$ cat src/rtl/bram_rd_arbiter_if.sv
// Client request/response and BRAM read-port signals of the shared line-buffer read controller.
// The slave modport is the arbiter's view; the master modport is the clients plus the BRAM.
interface bram_rd_arbiter_if #(
    parameter int ADDR_W = 13,
    parameter int DATA_W = 32
);
    logic              i_trig0;
    logic [ADDR_W-1:0] i_addr0;
    logic [DATA_W-1:0] o_data0;
    logic              o_done0;

    logic              i_trig1;
    logic [ADDR_W-1:0] i_addr1;
    logic [DATA_W-1:0] o_data1;
    logic              o_done1;

    logic              o_bram_en;
    logic [ADDR_W-1:0] o_bram_addr;
    logic [DATA_W-1:0] i_bram_dout;

    modport slave (
        input  i_trig0, i_addr0, i_trig1, i_addr1, i_bram_dout,
        output o_data0, o_done0, o_data1, o_done1, o_bram_en, o_bram_addr
    );

    modport master (
        output i_trig0, i_addr0, i_trig1, i_addr1, i_bram_dout,
        input  o_data0, o_done0, o_data1, o_done1, o_bram_en, o_bram_addr
    );
endinterface

$ cat src/rtl/bram_rd_arbiter.sv
// Two-client round-robin read controller for the line-buffer BRAM: one access in flight,
// waits out RD_LAT, then returns the dword with a one-cycle done pulse to the granted client.
module bram_rd_arbiter #(
    parameter int ADDR_W = 13,
    parameter int DATA_W = 32,
    parameter int RD_LAT = 2
) (
    input  logic                 i_clk,
    input  logic                 i_rstn,
    bram_rd_arbiter_if.slave     bus
);
    localparam int CNT_W = 3;
    localparam logic [CNT_W-1:0] CNT_LOAD = CNT_W'(RD_LAT);

    typedef enum logic [1:0] {
        IDLE,
        WAIT,
        CAPTURE
    } state_t;

    state_t            state_q;
    logic [CNT_W-1:0]  cnt_q;
    logic              last_q;
    logic              armed0_q;
    logic              armed1_q;
    logic              en_q;
    logic [ADDR_W-1:0] addr_q;
    logic [DATA_W-1:0] data0_q;
    logic [DATA_W-1:0] data1_q;
    logic              done0_q;
    logic              done1_q;

    logic              elig0_d;
    logic              elig1_d;
    logic              sel_d;

    // A client only competes once its trig has been seen low since its last grant.
    always_comb begin
        elig0_d = bus.i_trig0 & armed0_q;
        elig1_d = bus.i_trig1 & armed1_q;
        sel_d   = (elig0_d & elig1_d) ? ~last_q : elig1_d;
    end

    always_ff @(posedge i_clk or negedge i_rstn) begin
        if (!i_rstn) begin
            state_q  <= IDLE;
            cnt_q    <= '0;
            last_q   <= 1'b1;
            armed0_q <= 1'b1;
            armed1_q <= 1'b1;
            en_q     <= 1'b0;
            addr_q   <= '0;
            data0_q  <= '0;
            data1_q  <= '0;
            done0_q  <= 1'b0;
            done1_q  <= 1'b0;
        end else begin
            en_q    <= 1'b0;
            done0_q <= 1'b0;
            done1_q <= 1'b0;
            if (!bus.i_trig0) armed0_q <= 1'b1;
            if (!bus.i_trig1) armed1_q <= 1'b1;

            case (state_q)
                IDLE: begin
                    if (elig0_d | elig1_d) begin
                        en_q    <= 1'b1;
                        addr_q  <= sel_d ? bus.i_addr1 : bus.i_addr0;
                        cnt_q   <= CNT_LOAD;
                        last_q  <= sel_d;
                        if (sel_d) armed1_q <= 1'b0;
                        else       armed0_q <= 1'b0;
                        state_q <= WAIT;
                    end
                end
                WAIT: begin
                    // Leaving on the count of one lands the capture RD_LAT edges after the BRAM sample.
                    cnt_q <= cnt_q - 1'b1;
                    if (cnt_q == CNT_W'(1)) state_q <= CAPTURE;
                end
                CAPTURE: begin
                    if (last_q) begin
                        data1_q <= bus.i_bram_dout;
                        done1_q <= 1'b1;
                    end else begin
                        data0_q <= bus.i_bram_dout;
                        done0_q <= 1'b1;
                    end
                    state_q <= IDLE;
                end
                default: state_q <= IDLE;
            endcase
        end
    end

    assign bus.o_bram_en   = en_q;
    assign bus.o_bram_addr = addr_q;
    assign bus.o_data0     = data0_q;
    assign bus.o_done0     = done0_q;
    assign bus.o_data1     = data1_q;
    assign bus.o_done1     = done1_q;

endmodule

$ cat src/flat_wrapper.sv
// flat-port wrapper written by rule: the top's interface ports become plain ports
module bram_rd_arbiter_flat 
#(
    parameter int ADDR_W = 13,
    parameter int DATA_W = 32,
    parameter int RD_LAT = 2
)
  (i_clk, i_rstn, bus_i_trig0, bus_i_addr0, bus_i_trig1, bus_i_addr1, bus_i_bram_dout, bus_o_data0, bus_o_done0, bus_o_data1, bus_o_done1, bus_o_bram_en, bus_o_bram_addr);
  bram_rd_arbiter_if #(.ADDR_W(ADDR_W), .DATA_W(DATA_W)) bus_i ();
  input  logic i_clk;
  input  logic i_rstn;
  input wire logic [$bits(bus_i.i_trig0)-1:0] bus_i_trig0;
  input wire logic [$bits(bus_i.i_addr0)-1:0] bus_i_addr0;
  input wire logic [$bits(bus_i.i_trig1)-1:0] bus_i_trig1;
  input wire logic [$bits(bus_i.i_addr1)-1:0] bus_i_addr1;
  input wire logic [$bits(bus_i.i_bram_dout)-1:0] bus_i_bram_dout;
  output wire logic [$bits(bus_i.o_data0)-1:0] bus_o_data0;
  output wire logic [$bits(bus_i.o_done0)-1:0] bus_o_done0;
  output wire logic [$bits(bus_i.o_data1)-1:0] bus_o_data1;
  output wire logic [$bits(bus_i.o_done1)-1:0] bus_o_done1;
  output wire logic [$bits(bus_i.o_bram_en)-1:0] bus_o_bram_en;
  output wire logic [$bits(bus_i.o_bram_addr)-1:0] bus_o_bram_addr;
  assign bus_i.i_trig0 = bus_i_trig0;
  assign bus_i.i_addr0 = bus_i_addr0;
  assign bus_i.i_trig1 = bus_i_trig1;
  assign bus_i.i_addr1 = bus_i_addr1;
  assign bus_i.i_bram_dout = bus_i_bram_dout;
  assign bus_o_data0 = bus_i.o_data0;
  assign bus_o_done0 = bus_i.o_done0;
  assign bus_o_data1 = bus_i.o_data1;
  assign bus_o_done1 = bus_i.o_done1;
  assign bus_o_bram_en = bus_i.o_bram_en;
  assign bus_o_bram_addr = bus_i.o_bram_addr;
  bram_rd_arbiter #(.ADDR_W(ADDR_W), .DATA_W(DATA_W), .RD_LAT(RD_LAT)) u_core (.i_clk(i_clk), .i_rstn(i_rstn), .bus(bus_i));
endmodule
$ cat config.mk
export PLATFORM = asap7
export DESIGN_NAME = bram_rd_arbiter_flat
export DESIGN_NICKNAME = d
export VERILOG_FILES = /design/src/rtl/bram_rd_arbiter_if.sv /design/src/rtl/bram_rd_arbiter.sv /design/src/flat_wrapper.sv
export SDC_FILE = /design/constraint.sdc
export NUM_CORES = 1
export LEC_CHECK = 0
export ABC_AREA = 1
export ABC_CLOCK_PERIOD_IN_PS = 225
export BUFFER_PORTS_ARGS = -buffer_cell BUFx2_ASAP7_75t_R
export CAP_MARGIN = 20
export CORE_MARGIN = 1
export CORE_UTILIZATION = 50
export CORNER = BC
export DETAILED_ROUTE_END_ITERATION = 12
export HOLD_SLACK_MARGIN = 3.0
export PLACE_DENSITY = 0.86
export SETUP_SLACK_MARGIN = 30.0
export SLEW_MARGIN = 20
export SYNTH_ARGS = -nofsm -noshare
export SYNTH_HDL_FRONTEND = slang
export SYNTH_SLANG_ARGS = --single-unit
$ cat constraint.sdc
# times in ps, capacitances in fF
create_clock -name i_clk -period 225 [get_ports i_clk]
set_clock_uncertainty 5 [all_clocks]
set_input_delay 11.25 -clock i_clk [delete_from_list [all_inputs] [get_ports i_clk]]
set_output_delay 11.25 -clock i_clk [all_outputs]
set_load 2 [all_outputs]
# After elaboration in Yosys (flattened, before gate mapping)
# Index checks and enable logic that the tools add are counted.
# classes
n_addsub,1
eq_ne,5
n_mux,21
n_bitwise,5
n_reduce_logical,7
# ops
operator,count
$mux W1,15
$mux W13,1
$reduce_and A2 Y1,5
$pmux W3 S2,1
$mux W2,2
$ne A2 B1 Y1 const B,2
$pmux W2 S2,1
$and A1 B1 Y1,3
$eq A3 B1 Y1 const B,1
$mux W3,1
$sub A3 B1 Y3 const B,1
$eq A2 B1 Y1 const B,1
$eq A2 B2 Y1 const B,1
$logic_not A2 Y1,1
$reduce_bool A2 Y1,1
$not A1 Y1,1
$or A1 B1 Y1,1
# totals
reg_bits,88
input_bits,62
output_inout_bits,80
wordCells,50

# Logic depth before layout (Yosys ltp)
# Gate-level depths: netlist of the first run.
# logic_depth
word_depth,6
ltp_mapped,7
mapped_depth_nobuf,6

# Worst setup path before layout of the first run
# No wires, ideal clock.
# synth_timing
path_kind,register -> register
start,reg u_core.armed1_q
end,"reg u_core.addr_q[10], in the netlist u_core.bus.o_bram_addr[10]"
arrival_ps,156.7
path_slack_ps,48.4
path_stages_with_launch,6
path_buffers,1
cell_sequence,DFFASRHQNx1 NOR2x2 OAI21x1 BUFx6f NAND2x1 NAND2x2
# synth_via
elab_chain_len,4
elab_cells_between_ends,6
classes_between,mux: 2; bitwise: 3; reduce/logical: 1
# synth_lines
element,line_no,rtl
from (decl),bram_rd_arbiter.sv:25,logic armed1_q;
from (signal assigned),bram_rd_arbiter.sv:50,armed1_q <= 1'b1;
from (signal assigned),bram_rd_arbiter.sv:62,if (!bus.i_trig1) armed1_q <= 1'b1;
from (signal assigned),bram_rd_arbiter.sv:71,if (sel_d) armed1_q <= 1'b0;
$and A1 B1 Y1 (*),bram_rd_arbiter.sv:40,elig1_d = bus.i_trig1 & armed1_q;
$and A1 B1 Y1,bram_rd_arbiter.sv:41,sel_d = (elig0_d & elig1_d) ? ~last_q : elig1_d;
$mux W1,bram_rd_arbiter.sv:41,
$mux W13,bram_rd_arbiter.sv:68,addr_q <= sel_d ? bus.i_addr1 : bus.i_addr0;
to (signal assigned),bram_rd_arbiter.sv:68,
to (decl),bram_rd_arbiter.sv:27,logic [ADDR_W-1:0] addr_q;
# Every way passes the cells marked *; elsewhere a longest branch is shown, timed or not.
# A chain may end at the register's enable or synchronous reset.

# Worst setup path after layout of the first run
# layout_timing
start,reg u_core.last_q
end,"reg u_core.data1_q[7], in the netlist u_core.bus.o_data1[7]"
# layout_via
elab_chain_len,1
# layout_lines
element,line_no,rtl
from (decl),bram_rd_arbiter.sv:23,logic last_q;
from (signal assigned),bram_rd_arbiter.sv:70,last_q <= sel_d;
$reduce_and A2 Y1 (no source line),--,
to (signal assigned),bram_rd_arbiter.sv:83,data1_q <= bus.i_bram_dout;
to (decl),bram_rd_arbiter.sv:29,logic [DATA_W-1:0] data1_q;
# Every way passes these cells.

==> run_results.csv, run 1 <==
group,metric,value,unit
finish,drive_gt1_share,37.41,%
timing,setup_viol,0,
setup_path,r2r_cells,5,
synth,synth_comb_area_leader,"simple AND/OR/NAND/NOR gates",
synth,synth_compound_area_share,15.73,%
timing,hold_violations,0,
synth,yosysTopAreaCell,"DFFASRHQNx1",
routing,vias,5233,
setup_path,critical_path_required,262,ps
synth,synthXorXnorAreaFrac,0.5096,%
routing,drtIter0Drc,127,
floorplanning,dieArea,174.7,sq um
clock_tree,cts_made_buffers,9,
synth,synth_simple_gate_area_share,17.49,%
routing,m4_length,172,um
pwr,powerDensity,33550,nW/um^2
clock_tree,cts_max_path_buffers,2,
run,max_cap_viol_count,0,
floorplanning,io-pin-count,142,
floorplanning,core-area,123.7,sq um
clock_tree,cts_htree_levels,3,
timing,clock.fmax,5306,MHz
routing,wl_m2,476,um
setup_path,endpoint_kind,"flop",
synth,async_flop_share,100.0,%
synth,synth.avg_cell_area,0.1317,sq um
run_status,status,"finished, final reports clean",
finish,nets,899,
floorplanning,rows,41,
placed_design,port_buffers,141,
synth,ys_top_cells_by_area,"DFFASRHQNx1 53%, NOR2x1 11%, INVx1 10%",
setup_path,r2r_start,"u_core.last_q$_DFFE_PN1P_",
synth,yosysMostFrequentCell,"INVx1",
hold_path,hold_class,"in -> reg",
hold_path,worstHoldStart,"bus_i_addr0[9]",
placed_design,dp.final_hpwl,969.2,um
setup_path,r2r_end,"u_core.bus.o_data1[7]$_DFFE_PN0P_",
hold_path,holdPathEnd,"u_core.bus.o_bram_addr[9]$_DFFE_PN0P_",
setup_path,crit_arrival,226,ps
routing,routed_wirelength,1.485,mm
synth,synth_cells,478,
setup_path,critPathSlowestCell,"DFFASRHQNx1",
floorplanning,die_x,13.22,um
setup_path,crit_fanout,44,
clock_tree,cts_tree,"done",
timing,slew-limit-headroom,70.55,%
setup_path,criticalPathCategory,"reg -> reg",
finish,diodes,0,
routing,drtPass1Iterations,4,
timing,post-route-period-util,83.76,%
clock_tree,worstSkewPairLatency,46,ps
clock_tree,clockRootBuffer,"BUFx4",
timing,whs,5.964,ps
synth,yosys.area_share.adder,0,%
routing,routed_via_density,5.663,
finish,syn2layout_area_growth,43.73,%
floorplanning,fp.dieH,13.22,um
routing,wl_m3,769,um
placed_design,routabilityCongestion,0.5293,
synth,yosysUniqueCellTypes,24,
grt,grt_pass1_wl,2.411,mm
synth,yosysWarnings,1,
synth,yosysTopAreaCellShare,53.00,%
clock_tree,clk_pin_slew,19,ps
setup_path,critPathTopFamily,"flip-flops",
setup_path,path_buf_inv,2,
synth,synth_area,62.94,sq um
clock_tree,clock-sinks,88,
timing,tightest_slew,94.25,ps
synth,ys.flop_type,"DFFASRHQNx1",
synth,yosysSeqAreaShare,53.00,%
grt,grt_max_degree,45,
routing,drcViolationCount,0,
grt,grt_overflow,0,
setup_path,crit_cells,5,
timing,grt_setup_unrepaired,"false",
floorplanning,start_util,50.87,%
pwr,peakVddDrop,17.21,mV
routing,ant_nets,0,
synth,ys_ff_latch,88,
pwr,p_leak,39.19,nW
routing,wl_per_cell,1.607,um
timing,report.final.slew_viol_count,0,
hold_path,min_path_cells,7,
setup_path,critPathLaunchType,"flop",
setup_path,critPathMaxStageDelay,55,ps
grt,grt_pass1_vias,5123,
timing,setup_tns,0,ps
synth,synth_commonest_cells,"146 x INVx1, 88 x DFFASRHQNx1, 81 x NOR2x1, 66 x AO21x1, 24 x NAND2x1",
setup_path,rrSetupSlack,37,ps
grt,grtUsageTotal,10.61,%
setup_path,path_cells,"INVx1 -> NAND2x2 -> BUFx6f -> NOR2x1 -> AO21x1",
timing,finalWorstPathRequiredPeriod,188.5,ps
[timing repair]
action | CTS | global route
endpoints found under the hold margin | 105 | 0
hold buffers | 127 | 0
setup buffers | 0 | 1
resized for setup | 0 | 1
endpoints found under the setup margin | 0 | 2
[report_power, final]
part	leakage, nW	internal (mW)	switching (mW)
combinational	27.3	0.658	0.837
clock	1.61	0.213	0.191
sequential	10.2	1.02	0.113
[sequential cells by signal (all words and copies together), names as in the netlist]
name	count
u_core.bus.o_bram_addr	13
u_core.bus.o_bram_en	1
u_core.state_q	2
u_core.bus.o_data1	32
u_core.armed1_q	1
u_core.bus.o_done1	1
u_core.bus.o_data0	32
u_core.last_q	1
u_core.armed0_q	1
u_core.bus.o_done0	1
u_core.cnt_q	3
[logic make-up after synthesis]
| logic type | Yosys count |
|---|---|
| flip-flops | 88 |
| other | 1 |
| buffers and inverters | 167 |
| AO/OA/AOI/OAI | 101 |
| XOR/XNOR | 2 |
| AND/OR/NAND/NOR | 119 |
[tightest hold or removal path, stage by stage]
cell,delay (ps)
BUFx2,10
BUFx2,12
BUFx2,12
INVx1,5
AOI21x1,6
OAI21x1,10
NAND2x2,5
[cell usage in the layout (no fill, tap or decap)]
master and instances:
INVx6 1, BUFx6f 4, BUFx12 1, XNOR2x2 1, TIEHIx1 88, OA21x2 1, NOR2x1 81, XOR2x2 1
INVx1 146, NAND2x2 10, OAI22x1 1, AOI22x1 1, INVx3 2, BUFx4 9, DFFASRHQNx1 88, AND2x2 2
AO21x1 66, AND3x1 2, OAI21x1 17, NAND3x2 1, BUFx3 8, NOR2x2 1, BUFx2 269, BUFx8 4
AOI21x1 15, NAND2x1 22
[metal layers]
layer | global-route usage, % | part of all wire [%]
M2 | 21.68 | 32
M3 | 22.77 | 52
M4 | 3.797 | 12
M5 | 3.889 | 4.5
M6 | 0 | 0
M7 | 0 | 0
[layout make-up]
cell class	instances	area, sq um
inverters	148	6.576
multi-input cells	222	21.48
tie cells	88	3.849
well taps	82	2.391
clock buffers	15	1.925
flip-flops and latches	88	33.36
clock inverters	1	0.07290
repair buffers	280	20.82
fillers	541	33.27
[worst max-delay path by stage]
| stage | start | endpoint | slack, ps |
|---|---|---|---|
| after CTS | u_core.last_q$_DFFE_PN1P_ | u_core.bus.o_bram_addr[9]$_DFFE_PN0P_ | 38 |
| after detailed placement | u_core.last_q$_DFFE_PN1P_ | u_core.bus.o_bram_addr[9]$_DFFE_PN0P_ | 40 |
| after global routing | u_core.last_q$_DFFE_PN1P_ | u_core.bus.o_data1[16]$_DFFE_PN0P_ | 32 |
| final | u_core.last_q$_DFFE_PN1P_ | u_core.bus.o_data1[7]$_DFFE_PN0P_ | 37 |
| after global placement | u_core.last_q$_DFFE_PN1P_ | u_core.bus.o_bram_addr[8]$_DFFE_PN0P_ | 43 |
| after floorplan | u_core.armed1_q$_DFF_PN1_ | u_core.bus.o_bram_addr[10]$_DFFE_PN0P_ | 48 |
[through the flow]
stage	util [%]	worst slack, ps	cell area [sq um]	power, mW	std cells
floorplan	-	48.39	66.75	2.148	565
global placement	63.84	43.19	78.99	2.553	780
detailed placement	63.84	39.73	78.99	2.577	780
CTS	72.94	37.57	90.25	3.025	923
global route	73.11	31.74	90.47	3.137	924
finish	73.11	36.54	90.47	3.035	924
Power figures use the tool's default switching activity.
==> inputs of run 2 (changes only) <==
Settings changed: ABC_AREA 1 to 0, ABC_CLOCK_PERIOD_IN_PS 225 to 180, PLACE_DENSITY 0.86 to 0.87.
Clock period 225 ps to 180 ps, I/O delays scaled along.
==> run 2 against run 1 <==
Area after synthesis decreased by 8.1%. Critical path type unchanged. Sequential share of layout area fell by 1.8 points. Power grew 29%. First-iteration DRC count up 13%. Highest routed layer unchanged. Worst setup slack got worse by 25 ps. Critical endpoint is now u_core.bus.o_bram_addr[1]$_DFFE_PN0P_. Flip-flop and latch count stayed put. Sequential power grew 26%. Routed wire length grew 18%. Die area is 6.9% lower.
==> run_results.csv, run 2 <==
group,metric,value,unit
pwr,finalPower,3.927,mW
clock_tree,cts_made_buffers,9,
floorplanning,dieArea,162.7,sq um
timing,report.final.slew_viol_count,0,
finish,mostFrequentLayoutCells,"335 x BUFx2, 88 x DFFASRHQNx1, 88 x TIEHIx1",
grt,grt_pass1_wl,2.347,mm
placed_design,place_ws,11.19,ps
synth,yosysWarnings,1,
synth,yosysTopAreaCellShare,57.66,%
synth,synth_cells,365,
floorplanning,start_util,51.39,%
clock_tree,clock-sinks,88,
grt,grt_overflow,0,
placed_design,placed_cell_area,72.62,sq um
synth,yosysUniqueCellTypes,28,
timing,whs,4.481,ps
synth,ys.flop_type,"DFFASRHQNx1",
setup_path,crit_arrival,209,ps
setup_path,critPathLaunchType,"flop",
timing,setup_ws,11.30,ps
routing,m4_length,214,um
floorplanning,fp.dieH,12.76,um
setup_path,critical_path_required,220,ps
routing,wl_m2,511,um
timing,hold_violations,0,
grt,grt_max_degree,50,
timing,grt_setup_unrepaired,"true",
pwr,powerDensity,41270,nW/um^2
pwr,p_leak,47.95,nW
synth,ys_ff_latch,88,
grt,grt_pass1_vias,4813,
hold_path,hold_class,"in -> reg",
routing,drcViolationCount,0,
routing,routed_wirelength,1.747,mm
grt,grtUsageTotal,11.15,%
synth,synth_commonest_cells,"88 x DFFASRHQNx1, 88 x INVx1, 62 x NOR2x1, 54 x AO21x2, 13 x AO222x2",
finish,syn2layout_area_growth,64.47,%
synth,yosysSeqAreaShare,57.66,%
finish,final_cell_area,95.15,sq um
timing,finalWorstPathRequiredPeriod,168.7,ps
finish,nets,878,
floorplanning,rows,39,
finish,drive_gt1_share,61.02,%
timing,tightest_slew,94.51,ps
synth,synth.avg_cell_area,0.1585,sq um
timing,setup_viol,0,
finish,layout.cells.non_filler,899,
clock_tree,cts_tree,"done",
setup_path,criticalPathCategory,"reg -> reg",
clock_tree,cts_max_path_buffers,2,
clock_tree,cts_htree_levels,3,
routing,wl_per_cell,1.943,um
finish,layout_commonest_cell,"BUFx2",
timing,setup_tns,0,ps
routing,vias,5416,
synth,ys_top_cells_by_area,"DFFASRHQNx1 58%, AO21x2 9.5%, NOR2x1 9.4%",
clock_tree,clk_pin_slew,20,ps
placed_design,dp.cells,663,
timing,clock.fmax,5928,MHz
placed_design,port_buffers,141,
timing,slew-limit-headroom,70.47,%
routing,ant_nets,0,
pwr,peakVddDrop,24.27,mV
setup_path,crit_fanout,7,
placed_design,dp.final_hpwl,896.7,um
routing,drtIter0Drc,143,
synth,async_flop_share,100.0,%
floorplanning,io-pin-count,142,
clock_tree,worstSkewPairLatency,49,ps
routing,drtPass1Iterations,4,
finish,diodes,0,
run,max_cap_viol_count,0,
synth,synth_area,57.85,sq um
setup_path,endpoint_kind,"flop",
timing,post-route-period-util,93.72,%
routing,wl_m3,922,um
floorplanning,core-area,112.6,sq um
run_status,status,"finished, final reports clean",
finish,final_util,84.51,%
placed_design,routabilityCongestion,0.5281,
floorplanning,die_x,12.76,um
synth,yosysTopAreaCell,"DFFASRHQNx1",
routing,routed_via_density,6.024,
clock_tree,clockRootBuffer,"BUFx4",
## run 2: worst max-delay path, cell delays in order (launching register included)
cell	delay (ps)
DFFASRHQNx1	47
BUFx3	17
INVx3	7
OR3x1	27
AND5x2	26
AO222x2	35
## run 2: cells by family after synthesis
family | count (synthesis) | synth area share (%)
other cells | 1 | 0.07560
compound gates | 87 | 16.94
flops | 88 | 57.66
xor+xnor | 1 | 0.2772
simple gates | 78 | 12.60
buf+inv | 110 | 12.45
## run 2: repair_timing
item | CTS | global route
pin swaps | 16 | 20
gates resized for setup | 21 | 50
endpoints found under the hold margin | 101 | 18
cloned | 5 | 6
setup buffers | 9 | 8
endpoints found under the setup margin | 76 | 83
hold buffers | 139 | 53
## run 2: routing by layer
layer	GRT usage (%)	vias up	part of all wire, %
M1	-	1958	-
M2	23.28	2839	29
M3	23.54	509	53
M4	4.178	110	12
M5	3.787	0	5.6
M6	0	0	0
M7	0	-	0
## run 2: final timing paths
check	from	end	depth (start not counted)	slack [ps]
min in group asynchronous	i_rstn	u_core.bus.o_data0[17]$_DFFE_PN0P_	5	5
setup / recovery	u_core.last_q$_DFFE_PN1P_	u_core.bus.o_bram_addr[1]$_DFFE_PN0P_	5	11
setup reg to reg	u_core.last_q$_DFFE_PN1P_	u_core.bus.o_bram_addr[1]$_DFFE_PN0P_	5	11
max in group asynchronous	i_rstn	u_core.armed1_q$_DFF_PN1_	5	118
hold reg to reg	u_core.bus.o_data1[5]$_DFFE_PN0P_	u_core.bus.o_data1[5]$_DFFE_PN0P_	2	45
hold / removal	bus_i_bram_dout[21]	u_core.bus.o_data0[21]$_DFFE_PN0P_	5	4
## run 2: power by group
part	internal (mW)	switching, mW
combinational	1.09	0.889
clock	0.261	0.246
sequential	1.16	0.274
total	2.52	1.41
## run 2: cell type report
cell class,instances,area (sq um)
Inverter,91,4.112
Multi-Input combinational cell,168,19.95
Clock buffer,15,1.881
Tie cell,88,3.849
Tap cell,78,2.274
Timing Repair Buffer,370,29.66
Fill cell,401,17.44
Clock inverter,1,0.07290
Sequential cell,88,33.36
==> inputs of run 3 (changes only) <==
Settings changed: CORE_ASPECT_RATIO from default to 1.4, CORE_MARGIN 1 to 1.5.
==> run 3 against run 2 <==
Sequential share of layout area down 0.30 points. Via count is 3.5% higher. Final area increased by 0.86%. Global-route usage decreased by 0.87 points. Worst setup slack got worse by 5.5 ps. Utilization grew 0.66 points. Critical path type unchanged. Critical endpoint is now u_core.bus.o_bram_addr[0]$_DFFE_PN0P_. Largest cell class unchanged.
==> run_results.csv, run 3 (synthesis results as in run 2) <==
group,metric,value,unit
timing,setup_ws,5.843,ps
setup_path,r2r_cells,4,
clock_tree,worstSkewPairLatency,49,ps
setup_path,critPathLaunchType,"flop",
setup_path,crit_fanout,7,
finish,nets,880,
floorplanning,fp.dieH,15.73,um
setup_path,path_buf_inv,1,
floorplanning,dieArea,190.2,sq um
floorplanning,io-pin-count,142,
setup_path,crit_arrival,213,ps
pwr,finalPower,3.929,mW
routing,wl_per_cell,2.054,um
routing,drtPass1Iterations,4,
timing,grt_setup_unrepaired,"true",
finish,diodes,0,
timing,setup_tns,0,ps
timing,clock.fmax,5742,MHz
setup_path,critPathSlowestCell,"DFFASRHQNx1",
pwr,p_leak,48.91,nW
clock_tree,cts_tree,"done",
timing,report.final.slew_viol_count,0,
finish,drive_gt1_share,60.75,%
placed_design,placed_cell_area,73.03,sq um
clock_tree,clk_pin_slew,20,ps
timing,finalWorstPathRequiredPeriod,174.2,ps
routing,routed_via_density,6.127,
clock_tree,clockRootBuffer,"BUFx4",
placed_design,dp.final_hpwl,1.013,mm
setup_path,critPathMaxStageDelay,54,ps
setup_path,path_cells,"BUFx3 -> OR3x1 -> AND5x2 -> AO222x2",
floorplanning,rows,46,
routing,ant_nets,0,
grt,grt_pass1_wl,2.487,mm
timing,post-route-period-util,96.75,%
finish,syn2layout_area_growth,65.88,%
timing,setup_viol,0,
grt,grtUsageTotal,10.28,%
routing,routed_wirelength,1.879,mm
floorplanning,start_util,51.35,%
finish,fillCellCount,420,
routing,vias,5606,
clock_tree,cts_max_path_buffers,2,
floorplanning,core-area,112.7,sq um
placed_design,routabilityCongestion,0.5503,
setup_path,endpoint_kind,"flop",
routing,drtIter0Drc,189,
pwr,powerDensity,40940,nW/um^2
setup_path,criticalPathCategory,"reg -> reg",
clock_tree,cts_htree_levels,3,
clock_tree,clock-sinks,88,
grt,grt_overflow,0,
finish,mostFrequentLayoutCells,"336 x BUFx2, 88 x DFFASRHQNx1, 88 x TIEHIx1",
timing,hold_violations,0,
placed_design,port_buffers,141,
grt,grt_pass1_vias,5017,
setup_path,critical_path_required,219,ps
hold_path,min_path_cells,5,
timing,whs,4.185,ps
run_status,status,"finished, final reports clean",
run,max_cap_viol_count,0,
timing,tightest_slew,63.83,ps
placed_design,place_ws,7.371,ps
routing,drcViolationCount,0,
finish,final_cell_area,95.97,sq um
clock_tree,cts_made_buffers,9,
grt,grt_max_degree,37,
pwr,peakVddDrop,12.91,mV
setup_path,critPathTopFamily,"simple AND/OR/NAND/NOR gates",
floorplanning,die_x,12.09,um
hold_path,hold_class,"in -> reg",
timing,slew-limit-headroom,80.05,%
setup_path,crit_cells,4,
finish,layout_commonest_cell,"BUFx2",
## run 3: area by class of cell
| type | instances | area (sq um) | share of cell area, % |
|---|---|---|---|
| clock buffers | 15 | 1.881 | 1.960 |
| clock inverters | 1 | 0.07290 | 0.07596 |
| inverters | 91 | 4.126 | 4.300 |
| multi-input cells | 168 | 19.61 | 20.43 |
| flip-flops and latches | 88 | 33.36 | 34.76 |
| well taps | 92 | 2.683 | 2.796 |
| tie cells | 88 | 3.849 | 4.011 |
| repair buffers | 372 | 30.38 | 31.66 |
## run 3: where the power goes
group	switching [mW]	internal, mW	total, mW	leakage (nW)
registers	0.271	1.16	1.43	9.97
clock network	0.248	0.261	0.509	1.58
logic	0.897	1.09	1.99	37.4
total	1.42	2.51	3.93	48.9
## run 3: final timing paths
| path | start | endpoint | slack [ps] |
|---|---|---|---|
| max | u_core.last_q$_DFFE_PN1P_ | u_core.bus.o_bram_addr[0]$_DFFE_PN0P_ | 6 |
| min | bus_i_bram_dout[20] | u_core.bus.o_data0[20]$_DFFE_PN0P_ | 4 |
| max reg2reg | u_core.last_q$_DFFE_PN1P_ | u_core.bus.o_bram_addr[0]$_DFFE_PN0P_ | 6 |
| min reg2reg | u_core.bus.o_data1[5]$_DFFE_PN0P_ | u_core.bus.o_data1[5]$_DFFE_PN0P_ | 46 |
| max in group asynchronous | i_rstn | u_core.last_q$_DFFE_PN1P_ | 127 |
| min in group asynchronous | i_rstn | u_core.bus.o_bram_addr[11]$_DFFE_PN0P_ | 6 |
## run 3: tightest hold or removal path: stages
cell and delay [ps]:
BUFx2 11, BUFx2 12, BUFx2 12, BUFx2 13, AO21x1 14
## run 3: layer usage
metal	global-route usage [%]	wire (um)	up-vias
M7	0	0	-
M4	4.024	249	116
M2	19.26	516	2945
M5	5.444	125	0
M6	0	0	0
M1	-	-	1962
M3	21.61	987	583
## run 3: what timing repair did
item	4_1_cts	5_1_grt
setup buffers	14	6
hold buffers	145	48
pin swaps	12	19
endpoints found under the hold margin	137	16
gates resized for setup	34	34
cloned	7	2
endpoints found under the setup margin	80	83
## run 3: through the flow
stage,util [%],std cells
final,85.17,915
after global routing,85.17,915
after CTS,79.45,859
after detailed placement,64.82,677
after global placement,64.82,677
after floorplan,-,452
